## src/rtl/set_ctrl_guarded_pkg.sv

```systemverilog
// Shared types and defaults for the guarded slow-device settings register.
// Flag bit positions match the order of the flags field on the address bus.
package set_pkg;

    typedef enum logic [1:0] {
        ST_LOCKED    = 2'd0,
        ST_ARMED     = 2'd1,
        ST_PENDING   = 2'd2,
        ST_PROBATION = 2'd3
    } state_t;

    localparam logic [7:0] DEF_KEY         = 8'hA5;
    localparam logic [6:0] DEF_RST_FLAGS   = 7'h7B;
    localparam logic [3:0] DEF_RST_TIMEOUT = 4'h3;

    localparam int FLG_IACK     = 6;
    localparam int FLG_VIA      = 5;
    localparam int FLG_IWM      = 4;
    localparam int FLG_SCC      = 3;
    localparam int FLG_SCSI     = 2;
    localparam int FLG_SND      = 1;
    localparam int FLG_CLKGATE  = 0;

    // Counter width that stays at least one bit even for a zero count.
    function automatic int cnt_width(input int max_count);
        return (max_count > 0) ? $clog2(max_count + 1) : 1;
    endfunction

endpackage

```

## src/rtl/set_ctrl_guarded_wr_strobe.sv

```systemverilog
// Turns a (possibly long) settings-write bus cycle into a single one-CLK wr pulse,
// and holds the address captured while the request was active.
module set_wr_strobe #(
    parameter int AW = 11
) (
    input  logic          CLK,
    input  logic          nPOR,
    input  logic          BACT,
    input  logic          SetCSWR,
    input  logic [AW-1:0] A,
    output logic          wr,
    output logic [AW-1:0] a_r
);

    logic req;
    logic req_r;
    logic req_q;

    assign req = BACT && SetCSWR;

    always_ff @(posedge CLK or negedge nPOR) begin
        if (!nPOR) begin
            req_r <= 1'b0;
            req_q <= 1'b0;
            a_r   <= '0;
        end else begin
            req_r <= req;
            req_q <= req_r;
            if (req) begin
                a_r <= A;
            end
        end
    end

    // Rising edge of the registered request; a_r is stable by the time this fires.
    assign wr = req_r && !req_q;

endmodule

```

## src/rtl/set_ctrl_guarded.sv

```systemverilog
// Guarded settings register: key arms a write window, data is applied at bus idle,
// and applied values must be confirmed by a second key write before enough Ticks elapse.
module set_ctrl_guarded
    import set_pkg::*;
#(
    parameter int                 NCH           = 7,
    parameter int                 TW            = 4,
    parameter logic [NCH-1:0]     RST_FLAGS     = DEF_RST_FLAGS,
    parameter logic [TW-1:0]      RST_TIMEOUT   = DEF_RST_TIMEOUT,
    parameter int                 KEYW          = 8,
    parameter logic [KEYW-1:0]    KEY           = DEF_KEY,
    parameter int                 ARM_WIN       = 32,
    parameter int                 CONFIRM_TICKS = 16
) (
    input  logic                  CLK,
    input  logic                  nPOR,
    input  logic                  BACT,
    input  logic                  SetCSWR,
    input  logic [NCH+TW-1:0]     A,
    input  logic                  Tick,
    output logic [NCH-1:0]        SlowFlags,
    output logic [TW-1:0]         SlowTimeout,
    output logic                  Armed,
    output logic                  Probation,
    output state_t                state
);

    localparam int AW = NCH + TW;
    localparam int WW = cnt_width(ARM_WIN);
    localparam int CW = cnt_width(CONFIRM_TICKS);

    localparam logic [WW-1:0] WIN_INIT  = WW'(ARM_WIN);
    localparam logic [WW-1:0] WIN_ONE   = WW'(1);
    localparam logic [CW-1:0] CONF_INIT = CW'(CONFIRM_TICKS);
    localparam logic [CW-1:0] CONF_ONE  = CW'(1);

    generate
        if (KEYW > AW) begin : g_bad_keyw
            $error("set_ctrl_guarded: KEYW exceeds address field width");
        end
    endgenerate

    logic            wr;
    logic [AW-1:0]   a_r;
    logic            key_hit;

    logic [AW-1:0]   staged;
    logic [NCH-1:0]  com_flags;
    logic [TW-1:0]   com_timeout;
    logic [WW-1:0]   win;
    logic [CW-1:0]   conf;

    set_wr_strobe #(
        .AW (AW)
    ) u_strobe (
        .CLK     (CLK),
        .nPOR    (nPOR),
        .BACT    (BACT),
        .SetCSWR (SetCSWR),
        .A       (A),
        .wr      (wr),
        .a_r     (a_r)
    );

    assign key_hit = (a_r[KEYW-1:0] == KEY);

    always_ff @(posedge CLK or negedge nPOR) begin
        if (!nPOR) begin
            state       <= ST_LOCKED;
            staged      <= '0;
            win         <= '0;
            conf        <= '0;
            SlowFlags   <= RST_FLAGS;
            SlowTimeout <= RST_TIMEOUT;
            com_flags   <= RST_FLAGS;
            com_timeout <= RST_TIMEOUT;
            Armed       <= 1'b0;
            Probation   <= 1'b0;
        end else begin
            case (state)
                ST_LOCKED: begin
                    if (wr && key_hit) begin
                        state <= ST_ARMED;
                        win   <= WIN_INIT;
                        Armed <= 1'b1;
                    end
                end

                // A write on the final window cycle is still accepted.
                ST_ARMED: begin
                    if (wr) begin
                        staged <= a_r;
                        state  <= ST_PENDING;
                        win    <= '0;
                        Armed  <= 1'b0;
                    end else if (win == WIN_ONE) begin
                        state  <= ST_LOCKED;
                        win    <= '0;
                        Armed  <= 1'b0;
                    end else if (win != '0) begin
                        win    <= win - 1'b1;
                    end
                end

                ST_PENDING: begin
                    if (!BACT) begin
                        SlowFlags   <= staged[NCH-1:0];
                        SlowTimeout <= staged[AW-1:NCH];
                        if (CONFIRM_TICKS == 0) begin
                            com_flags   <= staged[NCH-1:0];
                            com_timeout <= staged[AW-1:NCH];
                            state       <= ST_LOCKED;
                        end else begin
                            conf      <= CONF_INIT;
                            state     <= ST_PROBATION;
                            Probation <= 1'b1;
                        end
                    end
                end

                // Confirmation is checked before the Tick so a coincident key write wins.
                ST_PROBATION: begin
                    if (wr && key_hit) begin
                        com_flags   <= SlowFlags;
                        com_timeout <= SlowTimeout;
                        conf        <= '0;
                        state       <= ST_LOCKED;
                        Probation   <= 1'b0;
                    end else if (Tick) begin
                        if (conf == CONF_ONE) begin
                            SlowFlags   <= com_flags;
                            SlowTimeout <= com_timeout;
                            conf        <= '0;
                            state       <= ST_LOCKED;
                            Probation   <= 1'b0;
                        end else if (conf != '0) begin
                            conf <= conf - 1'b1;
                        end
                    end
                end

                default: begin
                    state     <= ST_LOCKED;
                    Armed     <= 1'b0;
                    Probation <= 1'b0;
                end
            endcase
        end
    end

endmodule
```

## config.mk

```make
export PLATFORM = asap7
export DESIGN_NAME = set_ctrl_guarded
export DESIGN_NICKNAME = d
export VERILOG_FILES = /design/src/rtl/set_ctrl_guarded_pkg.sv /design/src/rtl/set_ctrl_guarded_wr_strobe.sv /design/src/rtl/set_ctrl_guarded.sv
export SDC_FILE = /design/constraint.sdc
export NUM_CORES = 1
export LEC_CHECK = 0
export ABC_CLOCK_PERIOD_IN_PS = 196
export BUFFER_PORTS_ARGS = -buffer_cell BUFx2_ASAP7_75t_R
export CORE_MARGIN = 1
export CORE_UTILIZATION = 50
export CORNER = BC
export DETAILED_ROUTE_END_ITERATION = 12
export PLACE_DENSITY = 0.76
export SETUP_SLACK_MARGIN = 5.0
export SLEW_MARGIN = 20
export SYNTH_ARGS = -nofsm -noshare
export SYNTH_HDL_FRONTEND = slang
export SYNTH_SLANG_ARGS = --single-unit
export TNS_END_PERCENT = 5
```

## constraint.sdc

```tcl
# times in ps, capacitances in fF
create_clock -name CLK -period 196 [get_ports CLK]
set_clock_uncertainty 20 [all_clocks]
set_input_delay 19.6 -clock CLK [delete_from_list [all_inputs] [get_ports CLK]]
set_output_delay 19.6 -clock CLK [all_outputs]
set_load 2 [all_outputs]
```

## asap7_excerpts/config.mk

```make
# Excerpt of asap7/config.mk
# The design's config.mk overrides what is set with ?=.
export DONT_USE_CELLS          = *x1p*_ASAP7* *xp*_ASAP7*
export DONT_USE_CELLS          += SDF* ICG*
export IO_PLACER_H             ?= M4
export IO_PLACER_V             ?= M5
export MIN_ROUTING_LAYER       ?= M2
export MIN_CLK_ROUTING_LAYER   ?= M4
export MAX_ROUTING_LAYER       ?= M7
```

## asap7_excerpts/tech.lef

```lef
# Excerpt of asap7/lef/asap7_tech_1x_201209.lef
LAYER M2
  TYPE ROUTING ;
  DIRECTION HORIZONTAL ;
  WIDTH 0.018 ;
  PITCH 0.045 0.036 ;
END M2
LAYER M3
  TYPE ROUTING ;
  DIRECTION VERTICAL ;
  PITCH 0.036 ;
  WIDTH 0.018 ;
END M3
LAYER M4
  TYPE ROUTING ;
  DIRECTION HORIZONTAL ;
  PITCH 0.048 ;
  WIDTH 0.024 ;
END M4
LAYER M5
  TYPE ROUTING ;
  DIRECTION VERTICAL ;
  PITCH 0.048 ;
  WIDTH 0.024 ;
END M5
LAYER M6
  TYPE ROUTING ;
  DIRECTION HORIZONTAL ;
  PITCH 0.064 ;
  WIDTH 0.032 ;
END M6
LAYER M7
  TYPE ROUTING ;
  DIRECTION VERTICAL ;
  PITCH 0.064 ;
  WIDTH 0.032 ;
  TYPE ROUTING ;
  DIRECTION VERTICAL ;
END M7
# Excerpt of asap7/lef/asap7sc7p5t_28_R_1x_220121a.lef
SITE asap7sc7p5t
  CLASS CORE ;
  SIZE 0.054 BY 0.270 ;
END asap7sc7p5t
```

## asap7_excerpts/setRC.tcl

```tcl
# Excerpt of asap7/setRC.tcl
# Resistance in kohm and capacitance in fF, per um of wire. Final timing uses extracted values instead.
set_layer_rc -layer M2 -resistance 4.62311E-02 -capacitance 1.84542E-01
set_layer_rc -layer M3 -resistance 3.63251E-02 -capacitance 1.53955E-01
set_layer_rc -layer M4 -resistance 2.03083E-02 -capacitance 1.89434E-01
set_layer_rc -layer M5 -resistance 1.93005E-02 -capacitance 1.71593E-01
set_layer_rc -layer M6 -resistance 1.18619E-02 -capacitance 1.76146E-01
set_layer_rc -layer M7 -resistance 1.25311E-02 -capacitance 1.47030E-01
set_wire_rc -signal -resistance 3.23151E-02 -capacitance 1.73323E-01
set_wire_rc -clock -resistance 5.13971E-02 -capacitance 1.44549E-01
```

## asap7_excerpts/cells.lib

```liberty
/* Excerpt of the cell library that the flow read, with its values unchanged. Cells: for some kinds
   of gate, the type with the most instances after synthesis (run 1). Some cells of the worst setup
   path after synthesis (run 1) are included. Some of that path's arcs have their delay table, with
   only the index points near the path's slews and loads. Of an arc's conditions, only those that
   set its delay on the path are kept. Units and nominal conditions, the same in each file, are
   given once. Everything else is left out. */
/* asap7/lib/NLDM/asap7sc7p5t_AO_RVT_FF_nldm_211120.lib.gz */
library (asap7sc7p5t_AO_RVT_FF_nldm_211120) {
  delay_model : table_lookup;
  capacitive_load_unit (1,ff);
  leakage_power_unit : "1pW";
  time_unit : "1ps";
  voltage_unit : "1V";
  nom_temperature : 0;
  nom_voltage : 0.77;
  operating_conditions (PVT_0P77V_0C) {
    process : 1;
    temperature : 0;
    voltage : 0.77;
  }
  cell (AO21x1_ASAP7_75t_R) {
    area : 0.08748;
    leakage_power () {
      value : 82.0151;
    }
    pin (Y) {
      direction : output;
      function : "(A1 * A2) + (B)";
    }
    pin (A1) {
      direction : input;
      capacitance : 0.620008;
    }
    pin (A2) {
      direction : input;
      capacitance : 0.634173;
    }
    pin (B) {
      direction : input;
      capacitance : 0.634463;
    }
  }
}
/* asap7/lib/NLDM/asap7sc7p5t_INVBUF_RVT_FF_nldm_220122.lib.gz */
library (asap7sc7p5t_INVBUF_RVT_FF_nldm_211120) {
  lu_table_template (delay_template_7x7_x1) {
    variable_1 : input_net_transition;
    variable_2 : total_output_net_capacitance;
  }
  cell (BUFx6f_ASAP7_75t_R) {
    area : 0.1458;
    pin (Y) {
      direction : output;
      function : "A";
      timing () {
        related_pin : "A";
        timing_sense : positive_unate;
        timing_type : combinational;
        cell_fall (delay_template_7x7_x1) {
          index_1 ("10, 20");
          index_2 ("2.88, 5.76, 11.52");
          values ( \
            "13.3651, 14.9841, 17.745", \
            "16.4406, 18.0847, 20.795" \
          );
        }
      }
    }
    pin (A) {
      direction : input;
      capacitance : 1.33316;
    }
  }
  cell (INVx1_ASAP7_75t_R) {
    area : 0.04374;
    leakage_power () {
      value : 32.6162;
    }
    pin (Y) {
      direction : output;
      function : "!A";
    }
    pin (A) {
      direction : input;
      capacitance : 0.683716;
    }
  }
}
/* asap7/lib/NLDM/asap7sc7p5t_OA_RVT_FF_nldm_211120.lib.gz */
library (asap7sc7p5t_OA_RVT_FF_nldm_211120) {
  lu_table_template (delay_template_7x7_x1) {
    variable_1 : input_net_transition;
    variable_2 : total_output_net_capacitance;
  }
  cell (OA21x2_ASAP7_75t_R) {
    area : 0.10206;
    pin (Y) {
      direction : output;
      function : "(A1 * B) + (A2 * B)";
      timing () {
        related_pin : "B";
        timing_sense : positive_unate;
        timing_type : combinational;
        when : "(A1 * !A2)";
        cell_rise (delay_template_7x7_x1) {
          index_1 ("5, 10, 20");
          index_2 ("1.44, 2.88");
          values ( \
            "16.2206, 18.7715", \
            "17.1387, 19.688", \
            "18.9316, 21.4773" \
          );
        }
      }
    }
    pin (A1) {
      direction : input;
      capacitance : 0.618357;
    }
    pin (A2) {
      direction : input;
      capacitance : 0.64849;
    }
    pin (B) {
      direction : input;
      capacitance : 0.636321;
    }
  }
}
/* asap7/lib/NLDM/asap7sc7p5t_SIMPLE_RVT_FF_nldm_211120.lib.gz */
library (asap7sc7p5t_SIMPLE_RVT_FF_nldm_250407) {
  lu_table_template (delay_template_7x7) {
    variable_1 : input_net_transition;
    variable_2 : total_output_net_capacitance;
  }
  cell (NAND2x1_ASAP7_75t_R) {
    area : 0.08748;
    pin (Y) {
      direction : output;
      function : "(!A) + (!B)";
      timing () {
        related_pin : "B";
        timing_sense : negative_unate;
        timing_type : combinational;
        cell_rise (delay_template_7x7) {
          index_1 ("10, 20");
          index_2 ("0.72, 1.44");
          values ( \
            "7.80387, 9.91639", \
            "10.0462, 12.84" \
          );
        }
      }
    }
    pin (A) {
      direction : input;
      capacitance : 1.07898;
    }
    pin (B) {
      direction : input;
      capacitance : 1.08055;
    }
  }
  cell (OR3x2_ASAP7_75t_R) {
    area : 0.10206;
    pin (Y) {
      direction : output;
      function : "(A) + (B) + (C)";
      timing () {
        related_pin : "A";
        timing_sense : positive_unate;
        timing_type : combinational;
        cell_fall (delay_template_7x7) {
          index_1 ("10, 20, 40");
          index_2 ("2.88, 5.76, 11.52");
          values ( \
            "26.8677, 31.597, 39.5291", \
            "29.7121, 34.4338, 42.3575", \
            "35.246, 39.9826, 47.9098" \
          );
        }
      }
    }
    pin (A) {
      direction : input;
      capacitance : 0.654571;
    }
    pin (B) {
      direction : input;
      capacitance : 0.613134;
    }
    pin (C) {
      direction : input;
      capacitance : 0.643408;
    }
  }
  cell (OR5x1_ASAP7_75t_R) {
    area : 0.11664;
    pin (Y) {
      direction : output;
      function : "(A) + (B) + (C) + (D) + (E)";
      timing () {
        related_pin : "E";
        timing_sense : positive_unate;
        timing_type : combinational;
        cell_fall (delay_template_7x7) {
          index_1 ("5, 10");
          index_2 ("2.88, 5.76");
          values ( \
            "39.835, 48.3359", \
            "40.6736, 49.1681" \
          );
        }
      }
    }
    pin (A) {
      direction : input;
      capacitance : 0.56734;
    }
    pin (B) {
      direction : input;
      capacitance : 0.522478;
    }
    pin (C) {
      direction : input;
      capacitance : 0.520474;
    }
    pin (D) {
      direction : input;
      capacitance : 0.52088;
    }
    pin (E) {
      direction : input;
      capacitance : 0.561649;
    }
  }
}
/* asap7/lib/NLDM/asap7sc7p5t_SEQ_RVT_FF_nldm_220123.lib */
library (asap7sc7p5t_SEQ_RVT_FF_nldm_220123) {
  lu_table_template (delay_template_7x7) {
    variable_1 : input_net_transition;
    variable_2 : total_output_net_capacitance;
  }
  cell (DFFASRHQNx1_ASAP7_75t_R) {
    area : 0.37908;
    leakage_power () {
      value : 190.671;
    }
    pin (QN) {
      direction : output;
      function : "IQN";
      timing () {
        related_pin : "CLK";
        timing_sense : non_unate;
        timing_type : rising_edge;
        cell_fall (delay_template_7x7) {
          index_1 ("5, 10");
          index_2 ("2.88, 5.76, 11.52");
          values ( \
            "46.7566, 56.3899, 71.9257", \
            "48.2945, 57.9249, 73.4601" \
          );
        }
      }
    }
    pin (CLK) {
      direction : input;
      capacitance : 0.503152;
    }
    pin (D) {
      direction : input;
      capacitance : 0.623429;
    }
    pin (RESETN) {
      direction : input;
      capacitance : 0.802909;
    }
    pin (SETN) {
      direction : input;
      capacitance : 1.16446;
    }
    ff (IQN,IQNN) {
      clear : "!SETN";
      clocked_on : "CLK";
      next_state : "!D";
      preset : "!RESETN";
    }
  }
}
```

# Cells and area after synthesis (run 1), for the excerpt's cell types

Instances and area:

| library cell                  | count | area (µm²) |
|---|---|---|
| DFFASRHQNx1                   | 61    | 23.124 |
| INVx1                         | 33    | 1.443 |
| AO21x1                        | 29    | 2.537 |
| OA21x2                        | 27    | 2.756 |
| NAND2x1                       | 22    | 1.925 |
| OR5x1                         | 3     | 0.350 |
| BUFx6f                        | 1     | 0.146 |
| OR3x2                         | 1     | 0.102 |
| types not in the excerpt (23) | 126   | 12.758 |
| all cells                     | 303   | 45.140 |

# Slew, load and delay along the worst setup path after synthesis (run 1)

Ideal clock, no wire load.

Path type: register to register
Clock arrival at the launching flip-flop: 0.0 ps

Arc by arc:

| library cell | arc       | transitions  | slew at the input (ps) | fanout | load capacitance (fF) | cell delay (ps) |
|---|---|---|---|---|---|---|
| DFFASRHQNx1  | CLK to QN | rise to fall | 0.0                    | 4      | 3.42                  | 47.0 |
| OR2x2        | B to Y    | fall to fall | 29.4                   | 1      | 0.56                  | 21.4 |
| OR5x1        | E to Y    | fall to fall | 6.4                    | 5      | 3.73                  | 42.6 |
| OR3x2        | A to Y    | fall to fall | 26.7                   | 4      | 4.18                  | 33.7 |
| BUFx6f       | A to Y    | fall to fall | 17.3                   | 10     | 10.37                 | 19.4 |
| NAND2x1      | B to Y    | fall to rise | 12.4                   | 1      | 0.64                  | 8.1 |
| OA21x2       | B to Y    | rise to rise | 12.3                   | 1      | 0.62                  | 16.1 |

Data arrival time: 188.3 ps
Required time: 161.3 ps
Setup slack: -27.0 ps

==> results.md, run 1 <==
* Switching power share of the total at a little under two fifths
* Via density at 6.17
* Crit-path max FO at 3
* Pins Over Slew Limit at 0
* Maximum vdd ir drop at about 9100 uV
* Yosys warnings at 1
* Final Cycle Share at 107%
* Post-route DRC at 0
* Wl on M2 at 354 um
* Crit path time final at about 210 ps
* Post-layout net count at between 500 and 600
* Routability cong. at about 0.55
* Clock power share at about 16%
* Row Count at 34
* Failing checks: setup timing
* Unrepaired setup endpoints after global routing: true
* First-pass GRT wire length at ~1.6 mm
* Non-Filler Instances at about 570
* Starting density of the core at roughly 52%
* Pleak at about 32 nW
* Final WL at ~940 um
* Seq/Total Area, Yosys at between 50% and 60%
* Most common cell in the netlist: DFFASRHQNx1
* Top cell type's share of synthesized area at 51.2%
* H-tree Lvls at 3
* Setup_tns at -227 ps
* Max-Cap Viols at 0
* Post-route cell area at approximately 62 um2
* Seq cells post-synth at 61
* Psw at 864 uW
* Critical Path AT at 219 ps
* Pwr Total at 2.28 mW
* Inst Count DP at between 400 and 500
* Total grt overflow at 0
* CP Launch Type: flip-flop
* Final hold violations at 0
* Avg WL per Cell at between 1.5 and 2 um
* CTS Buffer Depth at 2
* Top cells by area, synth: DFFASRHQNx1, OA21x2, AO21x1, AND2x2, NAND2x1
* Num CTS Buffers at 9
* Core area at a little under 90 um2
* FFs w/ async S/R, synth at 100%
* Worst rel slew slack at between 70% and 80%
* Iter 0 DRT Violations at 99
* Clock Tree Root: BUFx2
* FMAX at between 4 and 5 GHz
* Dpl ws at -8.41 ps
* Status: complete, but fails checks
* Die height at between 10 and 15 um
* Gate count of the mapped netlist at between 300 and 400
* Clock-pin slew on the worst setup and hold paths at 23 ps
* CP max stage cell: DFFASRHQNx1
* Critical path class: reg2reg
* M3 WL post-DR at between 400 and 500 um
* Most common library cells after synthesis: DFFASRHQNx1, INVx1, AO21x1
* Worst-Skew Late Latency at about 45 ps
* Worst path cell trace: OR2x2 > OR5x1 > BUFx3 > OA21x2 > OR3x2 > OAI22x1
* M4 wire len at slightly below 80 um
* Post-Syn Area at between 40 and 50 um2
* Syn_area_per_cell at between 0.1 and 0.15 um2
* Placed Area at between 50 and 60 um2
* Pwr/cell area at roughly 37000 nW/um2
* Number of port buffers at 30
* Largest net degree at the start of global routing at 32
* Clock Sinks at slightly above 60
* CP peak stage delay at between 40 and 50 ps
* Pre-antenna DRT Iters at 4
* Setup crit end kind: flip-flop
* Post-DRT Antenna Nets at 0
* Die area at between 100 and 150 um2
* Power share of the sequential group at between 30% and 40%
* Top-level I/O count at 31
* Hold Path Class: in2async
* Setup Viol. Count Final at 33
* Die X at roughly 12 um
* Fraction of layout cells with a size suffix above 1 at 42.9%
* Post-DP HPWL at about 650 um
* Critical path required time at between 200 and 250 ps
* CTS tree: done
* Post-synth cell types at 31
* Antenna diodes at 0
* Comb pwr share at between 50 and 60%
* Final Worst Setup Slack at -13.1 ps
* GRT Overall Usage at a little under a tenth
* Internal power at 1.41 mW
* Yosys top cell by area: DFFASRHQNx1
* Slew @ Worst Pin at 75.1 ps
* Area Overhead vs Synth at 37.6%
* Via count at roughly 3500
* Ys flop type: DFFASRHQNx1
* Vias in the first global route at between 3000 and 4000
final timing paths:
| kind | from | end | slack (ps) | cells past startpoint |
|---|---|---|---|---|
| max in group asynchronous | nPOR | com_flags[1] | 111 | 5 |
| hold reg to reg | staged[5] | staged[5] | 20 | 1 |
| setup / recovery | u_strobe.a_r[0] | conf[3] | -13 | 6 |
| min in group CLK | Tick | state[1] | 7 | 5 |
| hold / removal | nPOR | staged[1] | 6 | 5 |
| setup reg to reg | u_strobe.a_r[0] | conf[3] | -13 | 6 |
registers in the layout, indices dropped and copies added, names as in the netlist, 2 cells and up:
register / flops
win: 6
SlowFlags: 7
staged: 11
com_timeout: 4
state: 2
u_strobe.a_r: 11
com_flags: 7
conf: 5
SlowTimeout: 4
per-stage QoR:
stage,hold slack [ps],util [%]
2_1_floorplan,-26.2,-
3_3_place_gp,10.6,63.6
3_5_place_dp,10.7,63.6
4_1_cts,5.36,71.5
5_1_grt,3.82,71.6
6_report,5.59,71.6
kinds of logic after synthesis:
logic type | after synthesis | share of synthesized area [%]
flops | 61 | 51.2
compound gates | 95 | 22.9
other cells | 1 | 0.0969
simple gates | 98 | 19.7
buf+inv | 47 | 5.72
xor+xnor | 1 | 0.355
per-layer routing:
layer	track usage (%)	share of wire, %	up-vias
M4	2.30	8.3	26
M5	2.91	2.3	0
M2	20.9	38	1936
M7	0	0	-
M6	0	0	0
M1	-	-	1347
M3	18.6	52	178
worst max-delay path: cells and delay by family, from the launching register on:
| family | cells | cell delay [ps] |
|---|---|---|
| flops | 1 | 45 |
| buf+inv | 1 | 18 |
| simple gates | 3 | 81 |
| compound gates | 2 | 30 |
power groups by stage:
stage | clock [mW] | combinational (mW) | sequential (mW)
2_1_floorplan | 0 | 0.813 | 0.707
3_3_place_gp | 0 | 1.09 | 0.703
3_5_place_dp | 0 | 1.10 | 0.706
4_1_cts | 0.360 | 1.21 | 0.697
5_1_grt | 0.377 | 1.27 | 0.706
6_report | 0.360 | 1.22 | 0.699
layout make-up:
cell class                      count  area, um2
Clock inverter                      2      0.146
Inverter                           34       1.53
Tap cell                           68       1.98
Multi-Input combinational cell    194       20.1
Timing Repair Buffer              131       11.0
Clock buffer                       14       1.55
Tie cell                           61       2.67
Sequential cell                    61       23.1
Fill cell                         417       24.6
cell usage in the layout (no fill, tap or decap), types with 3 or more instances in the layout:
cell type	instances
DFFASRHQNx1	61
AOI21x1	8
AND3x1	9
INVx3	3
BUFx3	32
INVx1	32
NOR2x2	3
OAI22x1	4
OR3x1	12
AO21x1	29
NOR2x1	13
AO32x1	3
OAI21x1	16
AND4x1	3
OA21x2	27
AND2x4	5
TIEHIx1	61
NAND2x1	20
AND2x2	17
OR5x1	3
OR2x2	3
AO221x1	4
BUFx6f	14
BUFx2	95
what timing repair did:
action / CTS / global route
gates resized for setup: 18 / 2
endpoints found under the hold margin: 48 / 0
hold buffers: 56 / 0
setup buffers: 2 / 0
setup endpoints to repair: 39 / 46
pin swaps: 17 / 10
Power figures use the tool's default switching activity.
==> run 2, diff against run 1 <==
- ABC_CLOCK_PERIOD_IN_PS: 196 -> 268
- PLACE_DENSITY: 0.76 -> 0.74
- clock period: 196 -> 268 ps (I/O delays scaled with it)
==> run 2 against run 1 <==
The flow now finishes without violations. Via count down 6.3%. Non-clock buffer count down 55. Largest power group unchanged. Power down 35%. Sequential share of layout area up 4.1 points. Fmax down 16%. Critical path depth down 1. Global-route usage down 1.2 points. Sequential power down 23%. Die area unchanged. Combinational power down 44%. Design area down 9.9%. Register-to-register slack better by 31 ps.
==> results.md, run 2 (synthesis results as in run 1) <==
* Status: completed
* Critical path required time at 281 ps
* Post-DRT Antenna Nets at 0
* Commonest non-fill, non-tap cell in the layout: BUFx2
* M4 wire len at ~70 um
* CTS tree: done
* Slew @ Worst Pin at 135 ps
* Most frequent cells in the layout: BUFx2, DFFASRHQNx1, TIEHIx1
* Clock power share at 17.4%
* Setup Viol. Count Final at 0
* Iter 0 DRT Violations at 66
* Die height at between 10 and 15 um
* Largest net degree at the start of global routing at 36
* Post-layout net count at 453
* Unrepaired setup endpoints after global routing: false
* Power share of the sequential group at 36.4%
* Setup crit end kind: flip-flop
* Pwr Total at around 1.5 mW
* CP peak stage delay at between 50 and 60 ps
* Crit path time final at 250 ps
* Setup_tns at 0 ps
* Final WL at slightly above 800 um
* Row Count at 34
* Max-Cap Viols at 0
* Pins Over Slew Limit at 0
* Post-route DRC at 0
* Via count at roughly 3300
* CP Launch Type: flip-flop
* Post-DP HPWL at approximately 560 um
* Maximum vdd ir drop at ~6200 uV
* M3 WL post-DR at 421 um
* Crit-path max FO at 22
* Routability cong. at approximately 0.54
* Clock Tree Root: BUFx2
* Avg WL per Cell at around 1.6 um
* Critical path class: reg2reg
* Final Cycle Share at between 90 and 100%
* Regs by FF count: staged: 11 flops, u_strobe.a_r: 11 flops
* Worst rel slew slack at a little under 60%
* Clock Sinks at a little over 60
* CP max stage cell: OR3x2
* CP delay by family, top: simple AND/OR/NAND/NOR gates
* FMAX at between 4 and 5 GHz
* First-pass GRT wire length at 1.38 mm
* Pre-antenna DRT Iters at 4
* Hold-fix buffers, CTS at 42
* Pwr/cell area at 26500 nW/um2
* Num CTS Buffers at 9
* Pleak at approximately 25 nW
* Post-CTS resize count at 0
* H-tree Lvls at 3
* Top-level I/O count at 31
* Die area at between 100 and 150 um2
* Starting density of the core at about 52%
* Comb pwr share at roughly 46%
* Die X at 11.5 um
* CTS Buffer Depth at 2
* Area Overhead vs Synth at 24.0%
* Fraction of layout cells with a size suffix above 1 at between 30 and 40%
* Number of port buffers at 30
* GRT Overall Usage at 7.88%
* Critical Path AT at 263 ps
* Hold Path Class: in2reg
* Clock-pin slew on the worst setup and hold paths at 27 ps
* Vias in the first global route at between 3000 and 4000
* Worst path cell trace: OR2x2 > OR5x1 > OR3x2 > NAND2x1 > OA21x2
* Wl on M2 at between 300 and 400 um
* Switching power share of the total at between 30% and 40%
* Via density at between 6 and 7
* Postcts setup bufs at 0
* Psw at 589 uW
* Core area at ~87 um2
* Buffer and inverter count on the worst path at 0
* Internal power at just under 900 uW
* Final hold violations at 0
* Worst-Skew Late Latency at 46 ps
* Antenna diodes at 0
* Total grt overflow at 0
[run 2: per-stage QoR]
stage	worst slack [ps]	cells	util, %	hold WS (ps)	area, um2
final	18.4	510	64.5	0.671	56.0
after global routing	15.0	510	64.5	0.814	56.0
after CTS	21.2	510	64.5	0.0297	56.0
after detailed placement	25.6	452	59.1	20.0	51.3
after global placement	29.3	452	59.1	20.0	51.3
after floorplan	45.0	363	-	-19.0	47.8
[run 2: tightest hold or removal path: cells and delay by family]
kind,cells,cell delay (ps)
simple gates,1,29
buf+inv,2,22
[run 2: layout make-up]
cell class / count / area, um2
clock buffers: 12 / 1.30
clock inverters: 4 / 0.335
fillers: 494 / 30.8
inverters: 34 / 1.50
multi-input cells: 194 / 19.4
flip-flops and latches: 61 / 23.1
well taps: 68 / 1.98
tie cells: 61 / 2.67
repair buffers: 76 / 5.66
[run 2: final timing paths]
kind                            startpoint         endpoint  slack (ps)  cells past startpoint
setup / recovery           u_strobe.a_r[5]     com_flags[2]          18                      5
hold / removal                     SetCSWR   u_strobe.req_r         0.7                      3
setup reg to reg           u_strobe.a_r[5]     com_flags[2]          18                      5
hold reg to reg            u_strobe.a_r[8]        staged[8]          18                      1
max in group asynchronous             nPOR  u_strobe.a_r[4]         152                      4
min in group asynchronous             nPOR   com_timeout[3]           7                      3
[run 2: power groups by stage]
stage / Combinational [mW] / Sequential [mW] / Clock [mW]
finish: 0.685 / 0.539 / 0.257
global route: 0.715 / 0.546 / 0.269
CTS: 0.684 / 0.538 / 0.259
detailed placement: 0.662 / 0.547 / 0
global placement: 0.654 / 0.546 / 0
floorplan: 0.595 / 0.517 / 0
[run 2: layer usage]
| metal | vias to the layer above | share of wire (%) | global-route usage, % |
|---|---|---|---|
| M3 | 176 | 51 | 16.5 |
| M2 | 1833 | 38 | 17.4 |
| M1 | 1237 | - | - |
| M7 | - | 0 | 0 |
| M5 | 0 | 2.2 | 2.35 |
| M4 | 23 | 8.4 | 2.30 |
| M6 | 0 | 0 | 0 |
==> run 3, diff against run 2 <==
- CTS_CLUSTER_SIZE: not set -> 28
- REMOVE_ABC_BUFFERS: not set -> 1
==> run 3 against run 2 <==
Utilization rose by 0.72 points. Register-to-register slack gained 3 ps. Critical path depth did not move. Non-clock buffer count grew 4. Via count down 3.2%. Sequential share of layout area down 0.46 points. Flip-flop and latch count unchanged. Worst hold slack improved by 3.5 ps.
==> results.md, run 3 (synthesis results as in run 1) <==
* Pre-antenna DRT Iters at 4
* Iter 0 DRT Violations at 96
* Total grt overflow at 0
* Setup Viol. Count Final at 0
* Final Cycle Share at about nine tenths
* Area Overhead vs Synth at 25.4%
* CP peak stage delay at ~56 ps
* Clock Tree Root: BUFx2
* Via count at roughly 3200
* CTS Buffer Depth at 2
* CP delay by family, top: simple AND/OR/NAND/NOR gates
* Crit-path max FO at 22
* Post-route cell area at roughly 57 um2
* Crit path time final at about 250 ps
* Antenna diodes at 0
* Regs by FF count: staged: 11 flops, u_strobe.a_r: 11 flops
* CP Launch Type: flip-flop
* Die area at around 130 um2
* Most frequent cells in the layout: BUFx2, DFFASRHQNx1, TIEHIx1
* Post-DRT Antenna Nets at 0
* Clock-pin slew on the worst setup and hold paths at between 20 and 25 ps
* Die height at 11.5 um
* Status: completed
* Starting density of the core at a little over half
* First-pass GRT wire length at 1.36 mm
* Critical Path AT at approximately 260 ps
* Worst rel slew slack at about 64%
* Routability cong. at roughly 0.53
* Setup crit end kind: flip-flop
* Final Worst Setup Slack at 21.6 ps
* Final hold violations at 0
* GRT Overall Usage at 7.74%
* Core area at slightly below 90 um2
* Critical path class: reg2reg
* Unrepaired setup endpoints after global routing: false
* Pwr/cell area at roughly 27000 nW/um2
* Largest net degree at the start of global routing at 31
* FMAX at between 4 and 5 GHz
* Vias in the first global route at 3102
* H-tree Lvls at 3
* Num CTS Buffers at 9
* Pins Over Slew Limit at 0
* Fraction of layout cells with a size suffix above 1 at 34.8%
* Row Count at 34
* Slew @ Worst Pin at 116 ps
* Setup_tns at 0 ps
* Max-Cap Viols at 0
* Top-level I/O count at 31
* Placed Area at just over 50 um2
* Critical path required time at 279 ps
* Avg WL per Cell at 1.56 um
* Pleak at around 26 nW
* Worst path cell trace: OR2x2 > OR5x1 > OR3x2 > NAND2x1 > OA21x2
* Post-route DRC at 0
* Commonest non-fill, non-tap cell in the layout: BUFx2
* Post-DP HPWL at ~580 um
* Via density at about 6.2
* Worst-Skew Late Latency at approximately 44 ps
* CTS tree: done
* Number of port buffers at 30
* Die X at roughly 12 um
* Hold Path Class: in2reg
* Buffer and inverter count on the worst path at 0
* Final WL at roughly 800 um
* CP max stage cell: OR3x2
* Maximum vdd ir drop at just over 6000 uV
* Dpl ws at 25.5 ps
* Post-layout net count at ~460
* Clock Sinks at around 60
==> run 3: cell types whose count changed in the layout (fill, tap and decap cells not counted), sizes merged <==
cell  previous run  this run
BUF             88        95
INV             38        35
==> run 3: power by group <==
group          internal (mW)  leakage, nW  switching [mW]  total [mW]
registers              0.433         6.75           0.105       0.538
clock network          0.168         1.55           0.124       0.291
logic                  0.343         17.7           0.345       0.688
==> run 3: cell type report <==
class	instances	area, um2
sequential	61	23.1
tie	61	2.67
timing repair buffer	80	6.01
tap	68	1.98
fill	455	30.2
clock buffer	15	1.84
multi-input combinational	194	19.4
inverter	34	1.50
clock inverter	1	0.0729
==> run 3: metrics by stage <==
stage                     power [mW]  hold slack, ps  util [%]  std cells
after detailed placement        1.22            19.8      59.5        456
after floorplan                 1.09           -19.0         -        350
after CTS                       1.52            2.99      65.2        514
after global placement          1.21            19.6      59.5        456
final                           1.52            4.14      65.2        514
after global routing            1.57            2.28      65.2        514
==> run 3: final timing paths <==
path                       cells past startpoint       startpoint        endpoint  slack (ps)
max in group asynchronous                      4             nPOR          win[4]         158
setup reg to reg                               5  u_strobe.a_r[5]    com_flags[1]          22
hold / removal                                 3          SetCSWR  u_strobe.req_r           4
min in group asynchronous                      3             nPOR         conf[4]           6
hold reg to reg                                1        staged[0]       staged[0]          20
setup / recovery                               5  u_strobe.a_r[5]    com_flags[1]          22
==> run 3: routing by layer <==
metal	routed length (um)	share of wire, %	track usage, %	vias up
M6	0	0	0	0
M2	322	40	18.1	1758
M1	-	-	-	1245
M7	0	0	0	-
M3	404	50	15.5	136
M5	16	2.0	2.23	0
M4	58	7.2	2.18	26
==> run 3: repair_timing <==
item                      4_1_cts  5_1_grt
hold buffers                   42        0
hold endpoints to repair       35        0
gates resized for setup         0        0
setup buffers                   0        0
==> run 3: worst min-delay path, cell delays in order <==
cell and delay (ps):
BUFx2 10, BUFx2 12, AND2x2 29
